File: src/rtl/crossing_pkg.sv
// crossing_pkg: lane state encoding and synchronized sensor patterns {l,r}
package crossing_pkg;
   typedef enum logic [2:0] {
      IDLE = 3'd0,
      L1   = 3'd1,
      LB   = 3'd2,
      LX   = 3'd3,
      R1   = 3'd4,
      RB   = 3'd5,
      RX   = 3'd6
   } lane_state_t;
   localparam logic [1:0] S_NONE = 2'b00;
   localparam logic [1:0] S_L    = 2'b10;
   localparam logic [1:0] S_R    = 2'b01;
   localparam logic [1:0] S_BOTH = 2'b11;
endpackage

File: src/rtl/crossing_lane.sv
// crossing_lane: one two-beam lane with synchronizer, direction FSM, stall timer and pulses
module crossing_lane
   import crossing_pkg::*;
#(
   parameter int TIMEOUT = 1000
) (
   input  logic clk,
   input  logic rst_n,
   input  logic sens_l,
   input  logic sens_r,
   output logic lr_pulse,
   output logic rl_pulse,
   output logic abort_pulse
);
   localparam int TW = $clog2(TIMEOUT);
   localparam logic [TW-1:0] T_LAST = TW'(TIMEOUT - 1);
   logic [1:0] sync1, s;
   logic [TW-1:0] timer;
   lane_state_t state, state_n;
   logic lr_n, rl_n, ab_n;
   always_ff @(posedge clk or negedge rst_n)
      if (!rst_n) begin
         sync1       <= '0;
         s           <= '0;
         state       <= IDLE;
         timer       <= '0;
         lr_pulse    <= 1'b0;
         rl_pulse    <= 1'b0;
         abort_pulse <= 1'b0;
      end else begin
         sync1       <= {sens_l, sens_r};
         s           <= sync1;
         state       <= state_n;
         timer       <= (state_n != state || state == IDLE) ? '0 : timer + TW'(1);
         lr_pulse    <= lr_n;
         rl_pulse    <= rl_n;
         abort_pulse <= ab_n;
      end
   // a stall wins over whatever the beams do in the same cycle
   always_comb begin
      state_n = state;
      lr_n    = 1'b0;
      rl_n    = 1'b0;
      ab_n    = 1'b0;
      if (state != IDLE && timer == T_LAST) begin
         state_n = IDLE;
         ab_n    = 1'b1;
      end else
         case (state)
            IDLE: state_n = s == S_L ? L1 : s == S_R ? R1 : IDLE;
            L1: begin
               state_n = s == S_BOTH ? LB : s == S_L ? L1 : IDLE;
               ab_n    = s == S_R;
            end
            LB: begin
               state_n = s == S_R ? LX : s == S_L ? L1 : s == S_NONE ? IDLE : LB;
               ab_n    = s == S_NONE;
            end
            LX: begin
               state_n = s == S_BOTH ? LB : s == S_R ? LX : IDLE;
               lr_n    = s == S_NONE;
               ab_n    = s == S_L;
            end
            R1: begin
               state_n = s == S_BOTH ? RB : s == S_R ? R1 : IDLE;
               ab_n    = s == S_L;
            end
            RB: begin
               state_n = s == S_L ? RX : s == S_R ? R1 : s == S_NONE ? IDLE : RB;
               ab_n    = s == S_NONE;
            end
            RX: begin
               state_n = s == S_BOTH ? RB : s == S_L ? RX : IDLE;
               rl_n    = s == S_NONE;
               ab_n    = s == S_R;
            end
            default: state_n = IDLE;
         endcase
   end
endmodule

File: src/rtl/crossing_counter.sv
// crossing_counter: multi-lane crossing detector with wrapping totals and a saturating net count
module crossing_counter
   import crossing_pkg::*;
#(
   parameter int LANES   = 2,
   parameter int CNT_W   = 8,
   parameter int TIMEOUT = 1000
) (
   input  logic                    clk,
   input  logic                    rst_n,
   input  logic [LANES-1:0]        sens_l,
   input  logic [LANES-1:0]        sens_r,
   input  logic                    clr,
   output logic [LANES-1:0]        lr_pulse,
   output logic [LANES-1:0]        rl_pulse,
   output logic [LANES-1:0]        abort_pulse,
   output logic [CNT_W-1:0]        total_lr,
   output logic [CNT_W-1:0]        total_rl,
   output logic signed [CNT_W:0]   net
);
   localparam int PW = $clog2(LANES + 1);
   localparam int NW = CNT_W + 6;
   localparam logic signed [NW-1:0] LIM = NW'((1 << CNT_W) - 1);
   logic [PW-1:0] n_lr, n_rl;
   logic signed [NW-1:0] net_x, net_s;
   for (genvar i = 0; i < LANES; i++) begin : g_lane
      crossing_lane #(.TIMEOUT(TIMEOUT)) u_lane (
         .clk         (clk),
         .rst_n       (rst_n),
         .sens_l      (sens_l[i]),
         .sens_r      (sens_r[i]),
         .lr_pulse    (lr_pulse[i]),
         .rl_pulse    (rl_pulse[i]),
         .abort_pulse (abort_pulse[i])
      );
   end
   // net is evaluated in a wider signed domain so the clamp sees the true sum
   always_comb begin
      n_lr = '0;
      n_rl = '0;
      for (int k = 0; k < LANES; k++) begin
         n_lr = n_lr + PW'(lr_pulse[k]);
         n_rl = n_rl + PW'(rl_pulse[k]);
      end
      net_x = NW'(net) + $signed(NW'(n_lr)) - $signed(NW'(n_rl));
      net_s = net_x > LIM ? LIM : net_x < -LIM ? -LIM : net_x;
   end
   always_ff @(posedge clk or negedge rst_n)
      if (!rst_n) begin
         total_lr <= '0;
         total_rl <= '0;
         net      <= '0;
      end else if (clr) begin
         total_lr <= '0;
         total_rl <= '0;
         net      <= '0;
      end else begin
         total_lr <= total_lr + CNT_W'(n_lr);
         total_rl <= total_rl + CNT_W'(n_rl);
         net      <= net_s[CNT_W:0];
      end
endmodule

File: config.mk
export PLATFORM = ihp-sg13g2
export DESIGN_NAME = crossing_counter
export DESIGN_NICKNAME = d
export VERILOG_FILES = /design/src/rtl/crossing_pkg.sv /design/src/rtl/crossing_lane.sv /design/src/rtl/crossing_counter.sv
export SDC_FILE = /design/constraint.sdc
export NUM_CORES = 1
export LEC_CHECK = 0
export ABC_AREA = 1
export ABC_CLOCK_PERIOD_IN_PS = 1870
export BUFFER_PORTS_ARGS = -buffer_cell sg13g2_buf_2
export CORE_ASPECT_RATIO = 0.7
export CORE_MARGIN = 20
export CORE_UTILIZATION = 49
export CTS_BUF_LIST = sg13g2_buf_4
export DETAILED_ROUTE_END_ITERATION = 16
export GPL_TIMING_DRIVEN = 1
export PLACE_DENSITY_LB_ADDON = 0.1
export SLEW_MARGIN = 20
export SYNTH_ARGS = -nofsm -noshare
export SYNTH_HDL_FRONTEND = slang
export SYNTH_SLANG_ARGS = --single-unit
File: constraint.sdc
create_clock -name clk -period 1.87 [get_ports clk]
set_clock_uncertainty 0.1 [all_clocks]
set_input_delay 0.374 -clock clk [delete_from_list [all_inputs] [get_ports clk]]
set_output_delay 0.374 -clock clk [all_outputs]
set_load 0.02 [all_outputs]
==> report_table.html, run 1 <==
<table>
<tr><th>Metric</th><th>Value</th></tr>
<tr><th colspan="2">Status</th></tr>
<tr><td>Outcome</td><td>complete, but fails checks</td></tr>
<tr><td>Failing checks</td><td>fanout limit, setup timing</td></tr>
<tr><th colspan="2">Global routing</th></tr>
<tr><td>Wire length of the first global-routing pass</td><td>17,220 um</td></tr>
<tr><td>Number of antenna violations at the first check in global routing</td><td>0</td></tr>
<tr><td>Largest net degree at the start of global routing</td><td>17</td></tr>
<tr><td>Vias in the first global route</td><td>3,009</td></tr>
<tr><td>Total overflow reported by the global router</td><td>0</td></tr>
<tr><td>Total global routing track utilization</td><td>6.441%</td></tr>
<tr><th colspan="2">Setup path</th></tr>
<tr><td>Critical path data arrival time</td><td>1990 ps</td></tr>
<tr><td>CP startpoint kind</td><td>flip-flop</td></tr>
<tr><td>Worst setup path category</td><td>reg -&gt; reg</td></tr>
<tr><td>Data required time of the critical path</td><td>1920 ps</td></tr>
<tr><td>Critical Path, Cell by Cell</td><td>xor2_1 -&gt; buf_1 -&gt; nor2_2 -&gt; nand3_1 -&gt; a21oi_2 -&gt; nor2_2 -&gt; nand2_2 -&gt; nand2_2 -&gt; nand3_1 -&gt; o21ai_1 -&gt; xnor2_1 -&gt; nand2_2 -&gt; nand2_2 -&gt; nand2_2 -&gt; a21oi_1</td></tr>
<tr><td>Critical Path End Type</td><td>flip-flop</td></tr>
<tr><td>Cell with the biggest individual delay on the critical path</td><td>sg13g2_dfrbpq_2</td></tr>
<tr><td>Top cell by count, worst path</td><td>sg13g2_nand2_2</td></tr>
<tr><td>Largest fanout of any net on the critical path</td><td>5</td></tr>
<tr><td>Largest incremental delay on the critical path</td><td>210 ps</td></tr>
<tr><th colspan="2">Synthesis</th></tr>
<tr><td>Flops &amp; latches, synth</td><td>65</td></tr>
<tr><td>Synthesis warning total</td><td>1</td></tr>
<tr><td>Multiplexer share of the synthesized area</td><td>0%</td></tr>
<tr><td>Leading post-synthesis cells by instance count</td><td>sg13g2_nand2_1 (73), sg13g2_inv_1 (69), sg13g2_dfrbpq_1 (65), sg13g2_nor2_1 (60), sg13g2_nor3_1 (38)</td></tr>
<tr><td>Part of the Yosys area used for sequential elements</td><td>51.65%</td></tr>
<tr><td>Compound-Gate Fraction of Synth Area</td><td>7.002%</td></tr>
<tr><td>Dominant synthesized flop cell</td><td>sg13g2_dfrbpq_1</td></tr>
<tr><td>Synthesized area per cell</td><td>14.34 sq um</td></tr>
<tr><td>Proportion of netlist area held by the largest area contributor</td><td>51.65%</td></tr>
<tr><td>Synthesized netlist cell count</td><td>430</td></tr>
<tr><td>Simple-gate portion of the synthesized area</td><td>28.31%</td></tr>
<tr><td>Cell area after technology mapping</td><td>6165 sq um</td></tr>
<tr><td>Net count after synthesis</td><td>437</td></tr>
<tr><td>Combinational family with the most area after synthesis</td><td>simple AND/OR/NAND/NOR gates</td></tr>
<tr><td>Top-count cell post-synth</td><td>sg13g2_nand2_1</td></tr>
<tr><td>Cell type contributing the most total cell area after synthesis</td><td>sg13g2_dfrbpq_1</td></tr>
<tr><td>Cell types occupying the most area after synthesis</td><td>sg13g2_dfrbpq_1 (52%), sg13g2_nand2_1 (8.6%), sg13g2_nor2_1 (7.1%)</td></tr>
<tr><td>Post-synthesis share of cell area spent on xor and xnor gates</td><td>5.650%</td></tr>
<tr><td>Count of different cell masters after synthesis</td><td>22</td></tr>
<tr><th colspan="2">Power and ir drop</th></tr>
<tr><td>Overall power</td><td>4.345 mW</td></tr>
<tr><td>Power per Cell Area</td><td>602.7 nW/um^2</td></tr>
<tr><td>Worst-case vdd ir drop</td><td>20.89 mV</td></tr>
<tr><td>Standby leakage power</td><td>333.1 nW</td></tr>
<tr><th colspan="2">Drt</th></tr>
<tr><td>Metal3 layer wire length in the routed design</td><td>4719 um</td></tr>
<tr><td>Antenna Violating Nets Remaining</td><td>0</td></tr>
<tr><td>Avg Vias per Cell</td><td>5.535</td></tr>
<tr><td>Amount of wire on Metal4 after detailed routing</td><td>178 um</td></tr>
<tr><td>Total vias in the final route</td><td>2,961</td></tr>
<tr><td>Pre-antenna DRT Iters</td><td>5</td></tr>
<tr><td>Initial DRC count</td><td>203</td></tr>
<tr><td>Average detailed-routed wire length per instance</td><td>20.02 um</td></tr>
<tr><td>Total routed wirelength</td><td>10,710 um</td></tr>
<tr><td>Detailed-route DRC error count</td><td>0</td></tr>
<tr><td>DRT Metal2 WL</td><td>5805 um</td></tr>
<tr><th colspan="2">Placement</th></tr>
<tr><td>Pre-CTS worst setup slack</td><td>-23.57 ps</td></tr>
<tr><td>Dpl hpwl</td><td>7933 um</td></tr>
<tr><td>Cells after DPL</td><td>479</td></tr>
<tr><td>Buffers added on ports</td><td>37</td></tr>
<tr><td>Final weighted congestion in routability-driven placement</td><td>0.5078</td></tr>
<tr><td>Placed Area</td><td>6592 sq um</td></tr>
<tr><th colspan="2">Hold path</th></tr>
<tr><td>Hold WC Path Type</td><td>in -&gt; reg</td></tr>
<tr><th colspan="2">Cells and area</th></tr>
<tr><td>Share of layout cells above drive strength 1</td><td>18.13%</td></tr>
<tr><td>Number of antenna repair diodes</td><td>0</td></tr>
<tr><td>Layout Nets</td><td>529</td></tr>
<tr><td>Post-route cell area</td><td>7209 sq um</td></tr>
<tr><td>Finished Core Util</td><td>59.55%</td></tr>
<tr><td>Cell Count, Final, Fillers Out</td><td>535</td></tr>
<tr><td>Number of fill cells</td><td>686</td></tr>
<tr><td>Area growth syn-to-layout</td><td>16.92%</td></tr>
<tr><th colspan="2">Clock tree</th></tr>
<tr><td>CTS tree</td><td>built</td></tr>
<tr><td>Count of hold buffers inserted by post-cts repair</td><td>0</td></tr>
<tr><td>Clock tree buffer depth</td><td>2</td></tr>
<tr><td>Insertion delay of the later-clocked pin in the worst-skew pair</td><td>280 ps</td></tr>
<tr><td>TritonCTS buffer count</td><td>17</td></tr>
<tr><td>H-tree lvl count</td><td>4</td></tr>
<tr><td>Clock Sinks</td><td>65</td></tr>
<tr><td>Clock root buffer</td><td>sg13g2_buf_4</td></tr>
<tr><td>Clock transition at the registers of the reported paths</td><td>40 ps</td></tr>
<tr><th colspan="2">Timing</th></tr>
<tr><td>Hold_ws</td><td>74.31 ps</td></tr>
<tr><td>Final Max Tran Viols</td><td>0</td></tr>
<tr><td>Max-fanout violation count</td><td>1</td></tr>
<tr><td>Final cycle utilization of the critical path</td><td>103.4%</td></tr>
<tr><td>FMAX</td><td>517.0 MHz</td></tr>
<tr><td>Final critical path time including I/O delays and setup</td><td>1934 ps</td></tr>
<tr><td>Final worst slack</td><td>-64.29 ps</td></tr>
<tr><td>Number of hold violations in the final report</td><td>0</td></tr>
<tr><td>Unrepaired setup endpoints after global routing</td><td>true</td></tr>
<tr><td>Sum of negative setup slack</td><td>-181.0 ps</td></tr>
<tr><td>Setup-failing EPs final</td><td>5</td></tr>
<tr><td>Slew of the pin with the lowest slew margin</td><td>285.8 ps</td></tr>
<tr><td>Worst slew margin</td><td>88.60%</td></tr>
<tr><th colspan="2">Floorplan</th></tr>
<tr><td>Overall die width</td><td>174.1 um</td></tr>
<tr><td>Initial Util</td><td>50.93%</td></tr>
<tr><td>Tap Count</td><td>0</td></tr>
<tr><td>Die Outline Area</td><td>23,300 sq um</td></tr>
<tr><td>Number of ports placed on the die boundary</td><td>38</td></tr>
<tr><td>DIE HEIGHT</td><td>133.9 um</td></tr>
<tr><td>Site Rows</td><td>24</td></tr>
<tr><td>Core box area</td><td>12,110 sq um</td></tr>
<tr><th colspan="2">Flow run</th></tr>
<tr><td># Max-Cap Violations</td><td>0</td></tr>
</table>
-- per-layer routing --
metal | track usage, % | vias to the layer above | part of all wire (%)
Metal5 | 0 | - | 0.056
Metal4 | 0 | 2 | 1.7
Metal3 | 10.21 | 48 | 44
Metal2 | 16.35 | 1304 | 54
Metal1 | - | 1607 | -
-- registers in the layout (all words and copies together), names as in the netlist --
signal / cells
g_lane.u_lane.rl_pulse: 2
g_lane.u_lane.state: 6
net: 9
g_lane.u_lane.abort_pulse: 2
total_rl: 8
total_lr: 8
g_lane.u_lane.lr_pulse: 2
g_lane.u_lane.s: 4
g_lane.u_lane.sync1: 4
g_lane.u_lane.timer: 20
-- report_power, final --
part	switching (mW)	total [mW]	internal, mW
logic	0.870	1.42	0.547
clock network	0.354	0.709	0.354
registers	0.110	2.22	2.11
-- cells by family (layout without fill, tap and decap cells) --
kind of cell	count (synthesis)	in the layout
XOR/XNOR	24	24
AO/OA/AOI/OAI	45	45
AND/OR/NAND/NOR	216	216
buffers and inverters	80	185
flip-flops	65	65
-- worst paths after layout --
kind,slack (ps),from,end,cells after the start
worst max-delay path,-60,g_lane[0].u_lane.lr_pulse,net[4],15
worst min-delay path,70,sens_r[0],g_lane[0].u_lane.sync1[0],1
worst max register to register,-60,g_lane[0].u_lane.lr_pulse,net[4],15
worst min register to register,100,g_lane[1].u_lane.sync1[1],g_lane[1].u_lane.s[1],0
max in group asynchronous,1010,rst_n,total_rl[0],3
min in group asynchronous,200,rst_n,g_lane[1].u_lane.lr_pulse,1
-- area by class of cell --
type	instances	area, sq um	share of cell area (%)
Inverter	71	393.7	5.462
Timing Repair Buffer	82	669.5	9.288
Sequential cell	65	3193	44.30
Clock inverter	15	81.65	1.133
Multi-Input combinational cell	285	2624	36.40
Clock buffer	17	246.8	3.423
-- repair_timing --
item | CTS | global route
setup endpoints to repair | 8 | 13
gates resized for setup | 7 | 24
endpoints found under the hold margin | 0 | 0
pin swaps | 7 | 13
setup buffers | 9 | 15
-- worst max-delay path: cells and delay by family (launching register included) --
family	cells	cell delay (ps)
simple gates	9	680
compound gates	3	350
xor+xnor	2	330
flops	1	210
buf+inv	1	120
-- layout by cell type (no fill, tap or decap), drive strengths merged --
| master | netlist | routed |
|---|---|---|
| buf | 9 | 99 |
| inv | 71 | 86 |
| nand2 | 77 | 77 |
| dfrbpq | 65 | 65 |
| nor2 | 61 | 61 |
| nor3 | 38 | 38 |
| a21oi | 25 | 25 |
| nand3 | 19 | 19 |
| xnor2 | 18 | 18 |
| o21ai | 15 | 15 |
| nor2b | 8 | 8 |
| nand4 | 6 | 6 |
| xor2 | 6 | 6 |
| nand2b | 5 | 5 |
| a22oi | 3 | 3 |
| a21o | 2 | 2 |
| and4 | 1 | 1 |
| nor4 | 1 | 1 |
No activity file was read; power rests on OpenSTA's default activity.
==> run 2: changes to the inputs <==
--- a/config.mk
+++ b/config.mk
@@ -6,7 +6,7 @@
 export NUM_CORES = 1
 export LEC_CHECK = 0
 export ABC_AREA = 1
-export ABC_CLOCK_PERIOD_IN_PS = 1870
+export ABC_CLOCK_PERIOD_IN_PS = 2100
 export BUFFER_PORTS_ARGS = -buffer_cell sg13g2_buf_2
 export CORE_ASPECT_RATIO = 0.7
 export CORE_MARGIN = 20
==> constraint.sdc (replaced) <==
create_clock -name clk -period 2.1 [get_ports clk]
set_clock_uncertainty 0.1 [all_clocks]
set_input_delay 0.42 -clock clk [delete_from_list [all_inputs] [get_ports clk]]
set_output_delay 0.42 -clock clk [all_outputs]
set_load 0.02 [all_outputs]
==> report_table.html, run 2 (synthesis gave the netlist of run 1 again) <==
<table>
<tr><th>Metric</th><th>Value</th></tr>
<tr><th colspan="2">Drt</th></tr>
<tr><td>Antenna Violating Nets Remaining</td><td>0 (unchanged)</td></tr>
<tr><td>Total vias in the final route</td><td>2,824 (-4.6%)</td></tr>
<tr><td>Initial DRC count</td><td>163 (-20%)</td></tr>
<tr><td>Average detailed-routed wire length per instance</td><td>19.30 um (-3.6%)</td></tr>
<tr><td>Avg Vias per Cell</td><td>5.570 (+0.64%)</td></tr>
<tr><td>Total routed wirelength</td><td>9784 um (-8.6%)</td></tr>
<tr><td>DRT Metal2 WL</td><td>5310 um (-8.5%)</td></tr>
<tr><td>Amount of wire on Metal4 after detailed routing</td><td>51 um (-71%)</td></tr>
<tr><td>Metal3 layer wire length in the routed design</td><td>4422 um (-6.3%)</td></tr>
<tr><td>Detailed-route DRC error count</td><td>0 (unchanged)</td></tr>
<tr><td>Pre-antenna DRT Iters</td><td>4 (-1)</td></tr>
<tr><th colspan="2">Setup path</th></tr>
<tr><td>Largest fanout of any net on the critical path</td><td>5 (unchanged)</td></tr>
<tr><td>Data required time of the critical path</td><td>2160 ps (+240 ps)</td></tr>
<tr><td>Critical path data arrival time</td><td>1960 ps (-30 ps)</td></tr>
<tr><td>Worst setup path category</td><td>reg -&gt; reg</td></tr>
<tr><td>CP startpoint kind</td><td>flip-flop</td></tr>
<tr><td>Critical Path End Type</td><td>flip-flop</td></tr>
<tr><th colspan="2">Placement</th></tr>
<tr><td>Dpl hpwl</td><td>7541 um (-4.9%)</td></tr>
<tr><td>Cells after DPL</td><td>473 (-1.3%)</td></tr>
<tr><td>Final weighted congestion in routability-driven placement</td><td>0.5054 (-0.47%)</td></tr>
<tr><td>Placed Area</td><td>6548 sq um (-0.66%)</td></tr>
<tr><td>Buffers added on ports</td><td>37 (unchanged)</td></tr>
<tr><td>Pre-CTS worst setup slack</td><td>218.2 ps (+241.8 ps)</td></tr>
<tr><th colspan="2">Floorplan</th></tr>
<tr><td>Site Rows</td><td>24 (unchanged)</td></tr>
<tr><td>Die Outline Area</td><td>23,300 sq um (unchanged)</td></tr>
<tr><td>Overall die width</td><td>174.1 um (unchanged)</td></tr>
<tr><td>Tap Count</td><td>0 (unchanged)</td></tr>
<tr><td>Core box area</td><td>12,110 sq um (unchanged)</td></tr>
<tr><td>Initial Util</td><td>50.93% (unchanged)</td></tr>
<tr><td>DIE HEIGHT</td><td>133.9 um (unchanged)</td></tr>
<tr><td>Number of ports placed on the die boundary</td><td>38 (unchanged)</td></tr>
<tr><th colspan="2">Timing</th></tr>
<tr><td>Number of hold violations in the final report</td><td>0 (unchanged)</td></tr>
<tr><td>Sum of negative setup slack</td><td>0 ps (+181.0 ps)</td></tr>
<tr><td>Hold_ws</td><td>94.53 ps (+20.23 ps)</td></tr>
<tr><td>Setup-failing EPs final</td><td>0 (-5)</td></tr>
<tr><td>Final worst slack</td><td>199.2 ps (+263.5 ps)</td></tr>
<tr><td>Final critical path time including I/O delays and setup</td><td>1901 ps (-33.52 ps)</td></tr>
<tr><td>Final Max Tran Viols</td><td>0 (unchanged)</td></tr>
<tr><td>Final cycle utilization of the critical path</td><td>90.51% (-13 points)</td></tr>
<tr><td>Unrepaired setup endpoints after global routing</td><td>false</td></tr>
<tr><td>Worst slew margin</td><td>89.13% (+0.53 points)</td></tr>
<tr><td>Slew of the pin with the lowest slew margin</td><td>272.5 ps (-13.25 ps)</td></tr>
<tr><td>Max-fanout violation count</td><td>1 (unchanged)</td></tr>
<tr><td>FMAX</td><td>526.1 MHz (+1.8%)</td></tr>
<tr><th colspan="2">Global routing</th></tr>
<tr><td>Total overflow reported by the global router</td><td>0 (unchanged)</td></tr>
<tr><td>Total global routing track utilization</td><td>6.078% (-0.36 points)</td></tr>
<tr><td>Largest net degree at the start of global routing</td><td>17 (unchanged)</td></tr>
<tr><td>Vias in the first global route</td><td>2,913 (-3.2%)</td></tr>
<tr><td>Wire length of the first global-routing pass</td><td>16,390 um (-4.8%)</td></tr>
<tr><td>Number of antenna violations at the first check in global routing</td><td>0 (unchanged)</td></tr>
<tr><th colspan="2">Cells and area</th></tr>
<tr><td>Most flop-heavy register</td><td>g_lane.u_lane.timer</td></tr>
<tr><td>Area growth syn-to-layout</td><td>11.77%</td></tr>
<tr><td>Post-route cell area</td><td>6891 sq um (-4.4%)</td></tr>
<tr><td>Share of layout cells above drive strength 1</td><td>12.82% (-5.3 points)</td></tr>
<tr><td>Number of fill cells</td><td>692 (+0.87%)</td></tr>
<tr><td>Most common library cell in the layout ignoring fill and taps</td><td>sg13g2_inv_1</td></tr>
<tr><td>Cell Count, Final, Fillers Out</td><td>507 (-5.2%)</td></tr>
<tr><td>Commonest cells after routing, fill and taps aside</td><td>sg13g2_inv_1 (84), sg13g2_nand2_1 (73), sg13g2_dfrbpq_1 (65), sg13g2_nor2_1 (60), sg13g2_buf_2 (39)</td></tr>
<tr><td>Layout Nets</td><td>501 (-5.3%)</td></tr>
<tr><td>Finished Core Util</td><td>56.92% (-2.6 points)</td></tr>
<tr><td>Register cell area after layout</td><td>3184 sq um (-0.28%)</td></tr>
<tr><td>Number of antenna repair diodes</td><td>0 (unchanged)</td></tr>
<tr><td>Top flop regs</td><td>g_lane.u_lane.timer: 20 flops, net: 9 flops</td></tr>
<tr><td>Flip-flop count of the largest register after layout</td><td>20 (unchanged)</td></tr>
<tr><td>Area occupied by multi-input gates</td><td>2526 sq um (-3.7%)</td></tr>
<tr><th colspan="2">Power and ir drop</th></tr>
<tr><td>Clock power share</td><td>17.4% (+1.1 points)</td></tr>
<tr><td>Switching power</td><td>1.068 mW (-20%)</td></tr>
<tr><td>Power per Cell Area</td><td>529.0 nW/um^2 (-12%)</td></tr>
<tr><td>Net switching share of the total power</td><td>29.29% (-1.4 points)</td></tr>
<tr><td>Overall power</td><td>3.645 mW (-16%)</td></tr>
<tr><td>Standby leakage power</td><td>351.4 nW (+5.5%)</td></tr>
<tr><td>Combinational share of power</td><td>28.4% (-4.2 points)</td></tr>
<tr><td>Internal Power</td><td>2.577 mW (-14%)</td></tr>
<tr><td>Sequential fraction of design power</td><td>54.2% (+3.1 points)</td></tr>
<tr><td>Worst-case vdd ir drop</td><td>9.697 mV (-54%)</td></tr>
<tr><th colspan="2">Clock tree</th></tr>
<tr><td>H-tree lvl count</td><td>4 (unchanged)</td></tr>
<tr><td>Insertion delay of the later-clocked pin in the worst-skew pair</td><td>290 ps (about the same)</td></tr>
<tr><td>Clock root buffer</td><td>sg13g2_buf_4</td></tr>
<tr><td>CTS tree</td><td>built</td></tr>
<tr><td>Clock Sinks</td><td>65 (unchanged)</td></tr>
<tr><td>TritonCTS buffer count</td><td>17 (unchanged)</td></tr>
<tr><td>Clock tree buffer depth</td><td>2 (unchanged)</td></tr>
<tr><td>Resize count post-CTS</td><td>0 (-7)</td></tr>
<tr><td>Clock transition at the registers of the reported paths</td><td>50 ps (about the same)</td></tr>
<tr><th colspan="2">Flow run</th></tr>
<tr><td># Max-Cap Violations</td><td>0 (unchanged)</td></tr>
<tr><th colspan="2">Status</th></tr>
<tr><td>Outcome</td><td>complete, but fails checks</td></tr>
<tr><td>Failing checks</td><td>fanout limit</td></tr>
<tr><th colspan="2">Hold path</th></tr>
<tr><td>Hold WC Path Type</td><td>reg -&gt; reg</td></tr>
</table>
run 2: cell types whose count changed in the layout (fill, tap and decap cells not counted), moves of 5 or more:
cell / previous run / this run
sg13g2_a21oi_1: 17 / 23
sg13g2_a21oi_2: 8 / 2
sg13g2_buf_1: 41 / 15
sg13g2_dfrbpq_1: 60 / 65
sg13g2_dfrbpq_2: 5 / 0
sg13g2_nand2_1: 61 / 73
sg13g2_nand2_2: 16 / 4
run 2: per-layer routing:
| layer | track usage, % | share of wire [%] | up-vias |
|---|---|---|---|
| Metal3 | 9.901 | 45 | 17 |
| Metal1 | - | - | 1552 |
| Metal5 | 0 | 0 | - |
| Metal4 | 0 | 0.52 | 0 |
| Metal2 | 15.07 | 54 | 1255 |
run 2: power groups by stage:
stage	registers (mW)	clock network [mW]	logic, mW
floorplan	2.01	0	0.742
global route	1.99	0.701	1.17
global placement	1.99	0	1.01
CTS	1.98	0.650	1.03
finish	1.97	0.634	1.04
detailed placement	2.00	0	1.02
run 2: critical path: stages (launching register included):
cell and delay [ps]:
sg13g2_dfrbpq_1 230, sg13g2_nand2_1 100, sg13g2_nand2_1 60, sg13g2_inv_1 30
sg13g2_a21oi_1 130, sg13g2_xnor2_1 180, sg13g2_buf_1 100, sg13g2_nor3_1 150
sg13g2_nor2_1 60, sg13g2_nor2b_1 60, sg13g2_nor2_1 60, sg13g2_nor2_1 70
sg13g2_nor2b_1 110, sg13g2_nand3_1 80, sg13g2_nand2_1 50, sg13g2_nand2_2 70
sg13g2_nand2_2 70, sg13g2_a21oi_1 40
run 2: layout make-up:
type,count,area share (%)
clock buffers,17,3.581
clock inverters,15,1.185
inverters,71,5.661
multi-input cells,285,36.65
flip-flops and latches,65,46.21
repair buffers,54,6.714
run 2: path summary, 6_finish.rpt:
kind	from	endpoint	slack [ps]	depth (start not counted)
worst min-delay path	g_lane[1].u_lane.sync1[1]	g_lane[1].u_lane.s[1]	90	0
worst max-delay path	g_lane[0].u_lane.rl_pulse	net[3]	200	17
worst max register to register	g_lane[0].u_lane.rl_pulse	net[3]	200	17
min in group asynchronous	rst_n	total_lr[5]	280	1
max in group asynchronous	rst_n	net[4]	1150	3
worst min register to register	g_lane[1].u_lane.sync1[1]	g_lane[1].u_lane.s[1]	90	0
run 2: repair_timing:
action | CTS | global route
hold buffers | 0 | 0
setup buffers | 0 | 2
setup endpoints to repair | 0 | 7
endpoints found under the hold margin | 0 | 0
